[src/rtl/kgp_pc_pkg.sv]
// Shared constants and next-PC select encoding for the KGP-RISC program-counter unit.
package kgp_pc_pkg;

    localparam int unsigned PC_W_DEF      = 32;
    localparam int unsigned INC_DEF       = 4;
    localparam logic [31:0] RESET_VEC_DEF = '0;

    typedef enum logic [2:0] {
        SEL_HOLD,
        SEL_RET,
        SEL_CALL,
        SEL_BR,
        SEL_SEQ
    } pc_sel_e;

endpackage

[src/rtl/pc_unit_ras_stack.sv]
// Circular return-address stack: a push while full overwrites the oldest entry.
// Sticky overflow/underflow flags clear only on reset.
module ras_stack #(
    parameter int unsigned W     = 32,
    parameter int unsigned DEPTH = 4
) (
    input  logic                       clk,
    input  logic                       rst,
    input  logic                       i_push,
    input  logic                       i_pop,
    input  logic [W-1:0]               i_push_data,
    output logic [W-1:0]               o_top,
    output logic [$clog2(DEPTH+1)-1:0] o_count,
    output logic                       o_empty,
    output logic                       o_overflow,
    output logic                       o_underflow
);
    localparam int unsigned PW = $clog2(DEPTH);
    localparam int unsigned CW = $clog2(DEPTH + 1);

    logic [W-1:0]  r_mem [DEPTH];
    logic [PW-1:0] r_ptr;
    logic [CW-1:0] r_count;
    logic          r_overflow;
    logic          r_underflow;
    logic          w_full;

    assign w_full      = (r_count == CW'(DEPTH));
    assign o_empty     = (r_count == '0);
    assign o_top       = r_mem[r_ptr - PW'(1)];
    assign o_count     = r_count;
    assign o_overflow  = r_overflow;
    assign o_underflow = r_underflow;

    // Entry contents are don't-care after reset, so storage carries no reset.
    always_ff @(posedge clk) begin
        if (i_push && !rst) begin
            r_mem[r_ptr] <= i_push_data;
        end
    end

    always_ff @(posedge clk) begin
        if (rst) begin
            r_ptr       <= '0;
            r_count     <= '0;
            r_overflow  <= 1'b0;
            r_underflow <= 1'b0;
        end else if (i_push) begin
            r_ptr <= r_ptr + PW'(1);
            if (w_full) begin
                r_overflow <= 1'b1;
            end else begin
                r_count <= r_count + CW'(1);
            end
        end else if (i_pop) begin
            if (o_empty) begin
                r_underflow <= 1'b1;
            end else begin
                r_ptr   <= r_ptr - PW'(1);
                r_count <= r_count - CW'(1);
            end
        end
    end

endmodule

[src/rtl/pc_unit.sv]
// Fetch program-counter unit with priority next-PC select and embedded return-address stack.
// Optional macro PC_ALIGN_CHECK_EN adds a sticky misalign output and rejects unaligned redirects.
module pc_unit
    import kgp_pc_pkg::*;
#(
    parameter int unsigned     PC_W      = PC_W_DEF,
    parameter int unsigned     INC       = INC_DEF,
    parameter logic [PC_W-1:0] RESET_VEC = PC_W'(RESET_VEC_DEF),
    parameter int unsigned     RAS_DEPTH = 4
) (
    input  logic                           clk,
    input  logic                           rst,
    input  logic                           stall,
    input  logic                           br_taken,
    input  logic [PC_W-1:0]                br_target,
    input  logic                           call,
    input  logic                           ret,
    output logic [PC_W-1:0]                pc_out,
    output logic [$clog2(RAS_DEPTH+1)-1:0] ras_count,
    output logic                           ras_overflow,
    output logic                           ras_underflow
`ifdef PC_ALIGN_CHECK_EN
    ,
    output logic                           misalign
`endif
);
    localparam logic [PC_W-1:0] INC_V = PC_W'(INC);

    logic [PC_W-1:0] r_pc;
    pc_sel_e         w_sel;
    logic [PC_W-1:0] w_seq;
    logic [PC_W-1:0] w_target;
    logic [PC_W-1:0] w_next;
    logic [PC_W-1:0] w_ras_top;
    logic            w_ras_empty;
    logic            w_bad;
    logic            w_push;
    logic            w_pop;

    always_comb begin
        w_sel = SEL_SEQ;
        if (stall)         w_sel = SEL_HOLD;
        else if (ret)      w_sel = SEL_RET;
        else if (call)     w_sel = SEL_CALL;
        else if (br_taken) w_sel = SEL_BR;
    end

    always_comb begin
        w_seq    = r_pc + INC_V;
        w_target = (w_sel == SEL_RET) ? w_ras_top : br_target;
        w_bad    = 1'b0;
`ifdef PC_ALIGN_CHECK_EN
        // An empty-stack ret has no target to validate; it takes the underflow path.
        w_bad = ((w_sel == SEL_CALL) || (w_sel == SEL_BR) ||
                 ((w_sel == SEL_RET) && !w_ras_empty)) &&
                ((w_target % INC_V) != '0);
`endif
        w_next = w_seq;
        unique case (w_sel)
            SEL_HOLD:         w_next = r_pc;
            SEL_RET:          if (!w_ras_empty && !w_bad) w_next = w_target;
            SEL_CALL, SEL_BR: if (!w_bad) w_next = w_target;
            default:          w_next = w_seq;
        endcase
    end

    // A rejected call leaves the stack alone; a rejected ret still consumes its pop.
    assign w_push = (w_sel == SEL_CALL) && !w_bad;
    assign w_pop  = (w_sel == SEL_RET);

    always_ff @(posedge clk) begin
        if (rst) r_pc <= RESET_VEC;
        else     r_pc <= w_next;
    end

`ifdef PC_ALIGN_CHECK_EN
    logic r_misalign;
    always_ff @(posedge clk) begin
        if (rst)        r_misalign <= 1'b0;
        else if (w_bad) r_misalign <= 1'b1;
    end
    assign misalign = r_misalign;
`endif

    ras_stack #(
        .W     (PC_W),
        .DEPTH (RAS_DEPTH)
    ) u_ras (
        .clk         (clk),
        .rst         (rst),
        .i_push      (w_push),
        .i_pop       (w_pop),
        .i_push_data (w_seq),
        .o_top       (w_ras_top),
        .o_count     (ras_count),
        .o_empty     (w_ras_empty),
        .o_overflow  (ras_overflow),
        .o_underflow (ras_underflow)
    );

    assign pc_out = r_pc;

endmodule
[config.mk]
export PLATFORM = asap7
export DESIGN_NAME = pc_unit
export DESIGN_NICKNAME = d
export VERILOG_FILES = /design/src/rtl/kgp_pc_pkg.sv /design/src/rtl/pc_unit_ras_stack.sv /design/src/rtl/pc_unit.sv
export SDC_FILE = /design/constraint.sdc
export NUM_CORES = 1
export LEC_CHECK = 0
export BUFFER_PORTS_ARGS = -buffer_cell BUFx2_ASAP7_75t_R
export CORE_MARGIN = 2.5
export CORE_UTILIZATION = 25
export CORNER = BC
export DETAILED_ROUTE_END_ITERATION = 12
export SLEW_MARGIN = 5
export SYNTH_ARGS = -nofsm -noshare
export SYNTH_HDL_FRONTEND = slang
export SYNTH_HIERARCHICAL = 1
export SYNTH_MINIMUM_KEEP_SIZE = 0
export SYNTH_SLANG_ARGS = --single-unit
[constraint.sdc]
# times in ps, capacitances in fF
create_clock -name clk -period 565 [get_ports clk]
set_clock_uncertainty 5 [all_clocks]
set_input_delay 28.25 -clock clk [delete_from_list [all_inputs] [get_ports clk]]
set_output_delay 28.25 -clock clk [all_outputs]
set_load 2 [all_outputs]
==> results of run 1 <==
## placed cells by master (no fill, tap or decap), drive strengths merged, types with 30 or more instances in the layout
cell / n
OA211: 55
DFFHQN: 167
OA21: 58
OR2: 41
OAI21: 37
AO221: 30
NAND2: 79
INV: 95
BUF: 113
AO21: 149
NOR2: 100
## power groups by stage
stage | clock [W] | sequential (W) | combinational (W)
finish | 0.000554 | 0.000668 | 0.000313
global route | 0.000573 | 0.000674 | 0.000329
CTS | 0.000557 | 0.000669 | 0.000313
detailed placement | 0 | 0.000682 | 0.000309
global placement | 0 | 0.000682 | 0.000307
floorplan | 0 | 0.000670 | 0.000279
## layout make-up
type	instances	area, µm²	area share (%)
Timing Repair Buffer	94	6.90	4.94
Multi-Input combinational cell	674	67.2	48.2
Inverter	85	3.81	2.73
Clock buffer	19	6.18	4.43
Sequential cell	167	48.7	34.9
Tap cell	164	4.78	3.43
Clock inverter	13	1.90	1.36
## sequential cells by signal (all words and copies together) (netlist names)
signal	flops
pc_out	32
u_ras/o_overflow	1
u_ras/r_mem	128
u_ras/o_count	3
u_ras/r_ptr	2
u_ras/o_underflow	1
## stage by stage
step	cell area, µm²	cells	setup WS [ps]	total power [W]	utilization (%)
2_1_floorplan	127	1006	319	0.000949	-
3_3_place_gp	130	1167	210	0.000989	26.1
3_5_place_dp	130	1167	208	0.000990	26.1
4_1_cts	139	1216	210	0.00154	28.0
5_1_grt	139	1216	195	0.00158	28.0
6_report	139	1216	205	0.00153	28.0
## worst register-to-register path, stage delays in order, from the launching register on
cell and delay (ps):
DFFHQNx2 86, INVx4 71, AND4x2 126, NOR2x1 48, AO21x1 20
## repair_timing
action,in CTS,in global routing
hold buffers,17,0
setup buffers,0,0
endpoints found under the setup margin,0,0
hold endpoints to repair,15,0
## routing by layer
metal	wire, µm	global-route usage [%]	up-vias	share of wire (%)
M2	1310	11.2	4951	42
M5	81	1.14	0	2.6
M1	-	-	3515	-
M4	248	1.60	71	8.0
M3	1480	9.42	423	47
M7	0	0	-	0
M6	0	0	0	0
## cell families (layout without fill, tap and decap cells)
kind of cell           count (synthesis)  after routing  share of synthesized area, %
AO/OA/AOI/OAI                        345            345                          28.5
XOR/XNOR                              14             14                          1.79
buffers and inverters                165            211                          8.99
flip-flops                           167            167                          38.3
AND/OR/NAND/NOR                      315            315                          22.5
## how the worst max path moves through the flow
stage                        start  cells after the start                  to
finish              u_ras/r_ptr[0]                      4  u_ras/r_mem[1][21]
global route        u_ras/r_ptr[0]                      4  u_ras/r_mem[1][17]
detailed placement  u_ras/r_ptr[0]                      4  u_ras/r_mem[1][17]
floorplan                pc_out[2]                      8  u_ras/r_mem[3][22]
global placement    u_ras/r_ptr[0]                      4  u_ras/r_mem[1][18]
CTS                 u_ras/r_ptr[0]                      4  u_ras/r_mem[1][17]
## Yosys cell counts (all sizes together) (8+ instances only)
| cell | number | share of area (%) |
|---|---|---|
| BUF | 80 | 6.0 |
| AO221 | 30 | 3.4 |
| OR2 | 41 | 2.8 |
| OR4 | 22 | 1.8 |
| NAND2 | 79 | 5.4 |
| NOR2 | 100 | 6.9 |
| AND2 | 28 | 1.9 |
| OR5 | 8 | 0.73 |
| OA21 | 58 | 4.7 |
| OAI21 | 37 | 3.4 |
| INV | 85 | 3.0 |
| OA211 | 55 | 5.0 |
| AND3 | 10 | 0.69 |
| AO21 | 149 | 10 |
| OR3 | 16 | 1.1 |
| XNOR2 | 13 | 1.7 |
| DFFHQN | 167 | 38 |
==> impl_results.md, run 1 <==
* Run status: finished, final reports clean
* Switching Fraction at 28.2%
* Worst rel slew slack at 24.3%
* # IOs at 75
* Port Buf Inserts at 74
* Hold Vio Cnt, Final at 0
* DRT iter0 DRCs at 172
* Leakage at 87.9 nW
* Total Wirelength at 3120 µm
* Min-delay src: br_target[15]
* Worst EP required at 616 ps
* Root Buffer Master: BUFx8
* Grt total ovfl at 0
* Cell variety after synth at 37
* Seq/Total Area, Yosys at 38.3%
* CP endpoint kind: register
* Hold path cells at 3
* Post-Route Setup TNS at 0 ps
* N_diodes at 0
* Setup CP Type: register to register
* Drt wl/cell at 2.56 µm
* Rows at 82
* Flops & latches, synth at 167
* Clock Tree Buf Depth at 2
* Flop pwr share at 43.6%
* Largest net degree at the start of global routing at 65
* CP peak stage delay at 122 ps
* Synth Flop Type: DFFHQNx1
* Net total in the final layout at 1077
* DRC viols at 0
* F_max at 2.78 GHz
* Cell area power density at 11000 nW/µm²
* DR vias at 8960
* Worst EP arrival at 410 ps
* GRT Total Usage at 4.82%
* Cell Area, Synth at 127 µm²
* # fillers at 2179
* Ys async rst share at 0%
* Die Wd at 27.6 µm
* Final period utilization at 63.7%
* Htree depth at 4
* Worst-skew pair later-pin latency at 60 ps
* Antenna-violating nets left at 0
* RePlAce Congestion at 0.525
* Hold Slack at 3.02 ps
* Hold/Removal Path Class: primary input to register
* Final Setup Violations at 0
* Reg-to-reg endpoint: u_ras/r_mem[1][21]
* Cells after Synth at 1006
* RSZ-0062 raised after global routing: false
* Internal power at 0.00110 W
* Full die area at 760 µm²
* Clock sink count at 167
* Layout cell share with drive strength beyond 1 at 31.7%
* Critical-path maximum fanout at 64
* P_sw at 0.000432 W
* CP Launch Type: register
* Post-DP HPWL at 2020 µm
* Endpoint, Worst Hold: pc_out[15]
* CTS tree: done
* Clock slew seen by the registers of the worst setup and hold paths at 11 ps
* Global-route wire length before repair at 4580 µm
* Crit path max-delay family: simple AND/OR/NAND/NOR gates
* Core footprint at 499 µm²
* R2r setup slk at 205 ps
* Syn Nets at 1044
* Starting Density at 25.5%
* Syn avg cell area at 0.127 µm²
* Vias per Instance at 7.37
* Post_cts resized at 0
* TritonRoute pass-1 iters at 4
* Pins Over Slew Limit at 0
* Worst reg-to-reg path cell count at 4
* Crit-path slowest cell: AND4x2
* Min Clock Period, post-route at 360 ps
* Clock power frac at 36.1%
* Number of global-route vias before repair at 7837
* Num CTS Buffers at 17
* Logic pwr share at 20.4%
* Worst slew pin tran at 242 ps
* CP Cell Sequence: INVx4, AND4x2, NOR2x1, AO21x1
* Die Span Y at 27.6 µm
* Number of max-cap violations at 0
* Reg-to-Reg Start: u_ras/r_ptr[0]
* Buf/Inv on CP at 1
* Layout area overhead at 9.58%
* YS warnings at 33
* Worst vdd ir at 4.15 mV
No activity file was read; power rests on OpenSTA's default activity.
==> inputs of run 2 (changes only) <==
clock period = 290 ps   (was 565 ps; I/O delays follow)
==> run 2 against run 1 <==
  * Final cell count up 3.8%
  * Clock power increased by 97%
  * Final area up 2.8%
  * Sequential power rose by 95%
  * Fmax increased by 40%
  * Highest routed layer unchanged
  * Core utilization grew 0.80 points
  * First-iteration DRC count grew 57%
  * Critical path depth rose by 1
  * Register-to-register slack got worse by 170 ps
  * Clock-buffer cell count rose by 5
  * Critical path type unchanged
==> impl_results.md, run 2 (synthesis results as in run 1) <==
* Run status: finished, final reports clean
* Vias per Instance at 7.30 (-0.88%)
* DP Area at 132 µm² (+1.7%)
* Worst vdd ir at 7.24 mV (+75%)
* Cell area power density at 21000 nW/µm² (+91%)
* Global-route wire length before repair at 4670 µm (+2.1%)
* Fin area at 143 µm² (+2.8%)
* Worst EP arrival at 306 ps (-105 ps)
* Logic pwr share at 20.8% (+0.4 points)
* Clock sink count at 167 (unchanged)
* # fillers at 2197 (+0.83%)
* Worst slew pin tran at 134 ps (-108 ps)
* Largest register FFs at 128 (unchanged)
* Switching Fraction at 27.5% (-0.62 points)
* Flop pwr share at 43.1% (-0.5 points)
* Worst EP required at 339 ps (-276 ps)
* Number of max-cap violations at 0 (unchanged)
* Total power at 0.00301 W (+96%)
* Drt wl/cell at 2.47 µm (-3.6%)
* Worst rel slew slack at 58.2% (+34 points)
* TritonRoute pass-1 iters at 6 (+2)
* Clock slew seen by the registers of the worst setup and hold paths at 13 ps (+2 ps)
* Num CTS Buffers at 17 (unchanged)
* Post-Route Setup TNS at 0 ps (unchanged)
* Core footprint at 499 µm² (unchanged)
* Rows at 82 (unchanged)
* Layout cell share with drive strength beyond 1 at 34.5% (+2.9 points)
* CTS tree: done
* # IOs at 75 (unchanged)
* CP Launch Type: register
* Number of global-route vias before repair at 8268 (+5.5%)
* Post-DP HPWL at 2150 µm (+6.0%)
* Port Buf Inserts at 74 (unchanged)
* Final Setup Violations at 0 (unchanged)
* N_diodes at 0 (unchanged)
* Hold/Removal Path Class: primary input to register
* Largest net degree at the start of global routing at 65 (unchanged)
* Critical-path maximum fanout at 60 (-6.3%)
* Pins Over Slew Limit at 0 (unchanged)
* Leading cell type in the layout, fill and taps excluded: DFFHQNx1
* Die Wd at 27.6 µm (unchanged)
* DRT iter0 DRCs at 270 (+57%)
* Leakage at 92.1 nW (+4.7%)
* Clock power frac at 36.1% (about the same)
* Antenna-violating nets left at 0 (unchanged)
* FF+latch area at 48.7 µm² (unchanged)
* Full die area at 760 µm² (unchanged)
* Top reg by flops: u_ras/r_mem
* Clock Tree Buf Depth at 2 (unchanged)
* Post-CTS setup buffer count at 0 (unchanged)
* Footprint of the multi-input gates at 67.2 µm² (unchanged)
* Hold Slack at 3.59 ps (+0.564 ps)
* Worst-skew pair later-pin latency at 62 ps (about the same)
* GRT Total Usage at 4.85% (+0.032 points)
* Net total in the final layout at 1123 (+4.3%)
* Internal power at 0.00218 W (+98%)
* Grt total ovfl at 0 (unchanged)
* Most frequent cells in the layout: DFFHQNx1 (166), AO21x1 (149), BUFx2 (116), NOR2x1 (100), INVx1 (82)
* Die Span Y at 27.6 µm (unchanged)
* CP endpoint kind: register
* Min Clock Period, post-route at 256 ps (-104 ps)
* RSZ-0062 raised after global routing: false
* RePlAce Congestion at 0.543 (+3.4%)
* Starting Density at 25.5% (unchanged)
* P_sw at 0.000828 W (+92%)
* F_max at 3.90 GHz (+40%)
* DR vias at 9217 (+2.9%)
* Htree depth at 4 (unchanged)
* Setup CP Type: register to register
* Final period utilization at 88.4% (+25 points)
* DRC viols at 0 (unchanged)
* Hold Vio Cnt, Final at 0 (unchanged)
* Layout area overhead at 12.7%
* Total Wirelength at 3120 µm (about the same)
* Root Buffer Master: BUFx8
==> run 2: metrics by stage <==
stage | cells | utilization (%) | setup slack (ps)
finish | 1262 | 28.8 | 33.7
global route | 1262 | 28.8 | 25.7
CTS | 1262 | 28.8 | 32.3
detailed placement | 1188 | 26.6 | 33.3
global placement | 1188 | 26.6 | 36.4
floorplan | 1006 | - | 44.2
==> run 2: power groups by stage <==
stage	Clock (W)	Combinational (W)	Sequential, W
2_1_floorplan	0	0.000544	0.00131
3_3_place_gp	0	0.000607	0.00132
3_5_place_dp	0	0.000610	0.00132
4_1_cts	0.00110	0.000627	0.00130
5_1_grt	0.00112	0.000657	0.00131
6_report	0.00109	0.000624	0.00130
==> run 2: worst max-delay path: stages, from the launching register on <==
cell	delay, ps
DFFHQNx2	63
BUFx3	38
AND4x2	39
BUFx6f	25
NOR2x1	17
AO21x1	19
==> run 2: worst paths after layout <==
check                          from                  to  slack [ps]  depth (start not counted)
setup / recovery     u_ras/r_ptr[0]  u_ras/r_mem[0][20]          34                          5
hold / removal        br_target[14]          pc_out[14]           4                          4
hold reg to reg   u_ras/r_mem[0][4]   u_ras/r_mem[0][4]          41                          2
setup reg to reg     u_ras/r_ptr[0]  u_ras/r_mem[0][20]          34                          5
==> run 2: area by class of cell <==
class | instances | share of cell area, %
clock buffer | 24 | 4.66
clock inverter | 8 | 0.905
inverter | 85 | 2.65
multi-input combinational | 674 | 46.8
sequential | 167 | 34.0
tap | 164 | 3.33
timing repair buffer | 140 | 7.64
==> run 2: per-layer routing <==
layer | share of wire, % | wire [µm] | track usage (%)
M4 | 9.5 | 297 | 1.55
M7 | 0 | 0 | 0
M2 | 41 | 1280 | 11.4
M6 | 0 | 0 | 0
M5 | 2.4 | 74 | 1.07
M3 | 47 | 1470 | 9.53
==> run 2: timing repair <==
action	CTS	global route
resized for setup	0	0
hold buffers	42	0
endpoints found under the hold margin	24	0
==> inputs of run 3 (changes only) <==
MAX_ROUTING_LAYER = M5   (was unset)
==> run 3 against run 2 <==
  * Critical path depth up 1
  * Clock-buffer cell count unchanged
  * Setup slack better by 1.8 ps
  * Sequential share of layout area down 0.44 points
  * Critical path type unchanged
==> impl_results.md, run 3 (synthesis results as in run 1) <==
* N_diodes at 0 (unchanged)
* Busiest grt layer: M2
* Largest register FFs at 128 (unchanged)
* Post-DP HPWL at 2220 µm (+3.4%)
* Post-CTS setup buffer count at 0 (unchanged)
* DR vias at 9075 (-1.5%)
* Worst slew pin tran at 138 ps (+3.82 ps)
* Switching Fraction at 27.2% (-0.38 points)
* Non-filler instance count after layout at 1266 (+0.32%)
* Setup CP Type: register to register
* Die Wd at 27.6 µm (unchanged)
* Top reg by flops: u_ras/r_mem
* Root Buffer Master: BUFx8
* Worst EP arrival at 298 ps (-7 ps)
* M4 Use GR at 1.60% (+0.050 points)
* Cell area power density at 21400 nW/µm² (+2.3%)
* Layout area overhead at 14.2%
* Core footprint at 499 µm² (unchanged)
* Critical-path maximum fanout at 8 (-87%)
* Clock power frac at 38.2% (+2.1 points)
* Final period utilization at 87.8% (-0.63 points)
* RSZ-0062 raised after global routing: false
* Leading cell type in the layout, fill and taps excluded: DFFHQNx1
* CTS tree: done
* CP Cell Sequence: OR5x1, OR5x1, OR3x1, OA21x2, AOI21x1, OA21x2
* Die Span Y at 27.6 µm (unchanged)
* Total power at 0.00312 W (+3.6%)
* Starting Density at 25.5% (unchanged)
* Clock sink count at 167 (unchanged)
* Vias per Instance at 7.17 (-1.9%)
* Placed cell count at 1195 (+0.59%)
* Layout cell share with drive strength beyond 1 at 34.8% (+0.24 points)
* Worst vdd ir at 7.15 mV (-1.2%)
* Global-route wire length before repair at 4720 µm (+1.0%)
* Antenna-violating nets left at 0 (unchanged)
* Number of max-cap violations at 0 (unchanged)
* Worst rel slew slack at 57.0% (-1.2 points)
* Worst EP required at 334 ps (-5 ps)
* DRC viols at 0 (unchanged)
* Logic pwr share at 20.2% (-0.6 points)
* Run status: finished, final reports clean
* Hold Slack at 0.916 ps (-2.67 ps)
* M2 Use GR at 11.2% (-0.13 points)
* Num CTS Buffers at 17 (unchanged)
* M3 Usage GRT at 9.90% (+0.37 points)
* GRT Total Usage at 6.39% (+1.5 points)
* DRT iter0 DRCs at 212 (-21%)
* Clock Tree Buf Depth at 2 (unchanged)
* CP endpoint kind: register
* CP Launch Type: register
* Total Wirelength at 3160 µm (+1.3%)
* RePlAce Congestion at 0.580 (+6.8%)
* Drt wl/cell at 2.50 µm (+0.99%)
* Final Setup Violations at 0 (unchanged)
* Hold/Removal Path Class: primary input to register
* Worst-skew pair later-pin latency at 63 ps (about the same)
* F_max at 3.93 GHz (+0.71%)
* Net total in the final layout at 1127 (+0.36%)
* Crit-path slowest cell: OR5x1
* Most frequent cells in the layout: DFFHQNx1 (166), AO21x1 (149), BUFx2 (114), NOR2x1 (100), INVx1 (82)
* # IOs at 75 (unchanged)
* TritonRoute pass-1 iters at 6 (unchanged)
* Full die area at 760 µm² (unchanged)
* Rows at 82 (unchanged)
* Grt total ovfl at 0 (unchanged)
* Port Buf Inserts at 74 (unchanged)
* Leakage at 93.6 nW (+1.7%)
* Hold Vio Cnt, Final at 0 (unchanged)
* Pins Over Slew Limit at 0 (unchanged)
* Htree depth at 4 (unchanged)
* Largest net degree at the start of global routing at 65 (unchanged)
* Internal power at 0.00227 W (+4.2%)
* Clock slew seen by the registers of the worst setup and hold paths at 15 ps (+2 ps)
* Min Clock Period, post-route at 255 ps (-1.82 ps)
* Post-Route Setup TNS at 0 ps (unchanged)
* Flop pwr share at 41.5% (-1.6 points)
* P_sw at 0.000846 W (+2.2%)
* Number of global-route vias before repair at 8151 (-1.4%)
* CP peak stage delay at 49 ps (-13 ps)
==> run 3: cell types whose count changed in the layout (fill, tap and decap cells not counted), sizes merged <==
cell     change
CKINVDC      +3
INV          -3
BUF          +4
==> run 3: layout make-up <==
cell class | count | area [µm²]
clock inverter | 8 | 2.00
sequential | 167 | 48.7
inverter | 85 | 3.81
multi-input combinational | 674 | 67.2
tap | 164 | 4.78
fill | 2203 | 353
timing repair buffer | 144 | 11.4
clock buffer | 24 | 7.39
==> run 3: timing repair <==
action                    CTS  global route
gates resized for setup     0             0
hold buffers               39             0
hold endpoints to repair   23             0
==> run 3: per-layer routing <==
layer / vias to the layer above / routed length [µm]
M5: 0 / 64
M2: 5005 / 1340
M7: - / 0
M4: 68 / 237
M1: 3614 / -
M3: 388 / 1520
M6: 0 / 0
==> run 3: worst paths after layout <==
check        cells past startpoint              start  slack [ps]                  to
max                              6          pc_out[3]          35  u_ras/r_mem[3][22]
min                              4      br_target[14]         0.9          pc_out[14]
max reg2reg                      6          pc_out[3]          35  u_ras/r_mem[3][22]
min reg2reg                      2  u_ras/r_mem[3][4]          42   u_ras/r_mem[3][4]
==> run 3: worst max-delay path, delay by kind of cell, from the launching register on <==
family | cells | cell delay (ps)
compound gates | 3 | 60
flops | 1 | 47
simple gates | 3 | 130
==> run 3: per-stage QoR <==
step	area, µm²	worst slack [ps]	utilization (%)
finish	145	35.5	29.1
global placement	133	37.0	26.7
floorplan	127	44.2	-
global route	145	29.6	29.1
CTS	145	33.5	29.1
detailed placement	133	33.4	26.7
==> run 3: power groups by stage <==
| stage | registers (W) | clock network [W] | logic [W] |
|---|---|---|---|
| 2_1_floorplan | 0.00131 | 0 | 0.000544 |
| 3_3_place_gp | 0.00132 | 0 | 0.000613 |
| 3_5_place_dp | 0.00132 | 0 | 0.000616 |
| 4_1_cts | 0.00130 | 0.00120 | 0.000631 |
| 5_1_grt | 0.00130 | 0.00123 | 0.000663 |
| 6_report | 0.00129 | 0.00119 | 0.000630 |
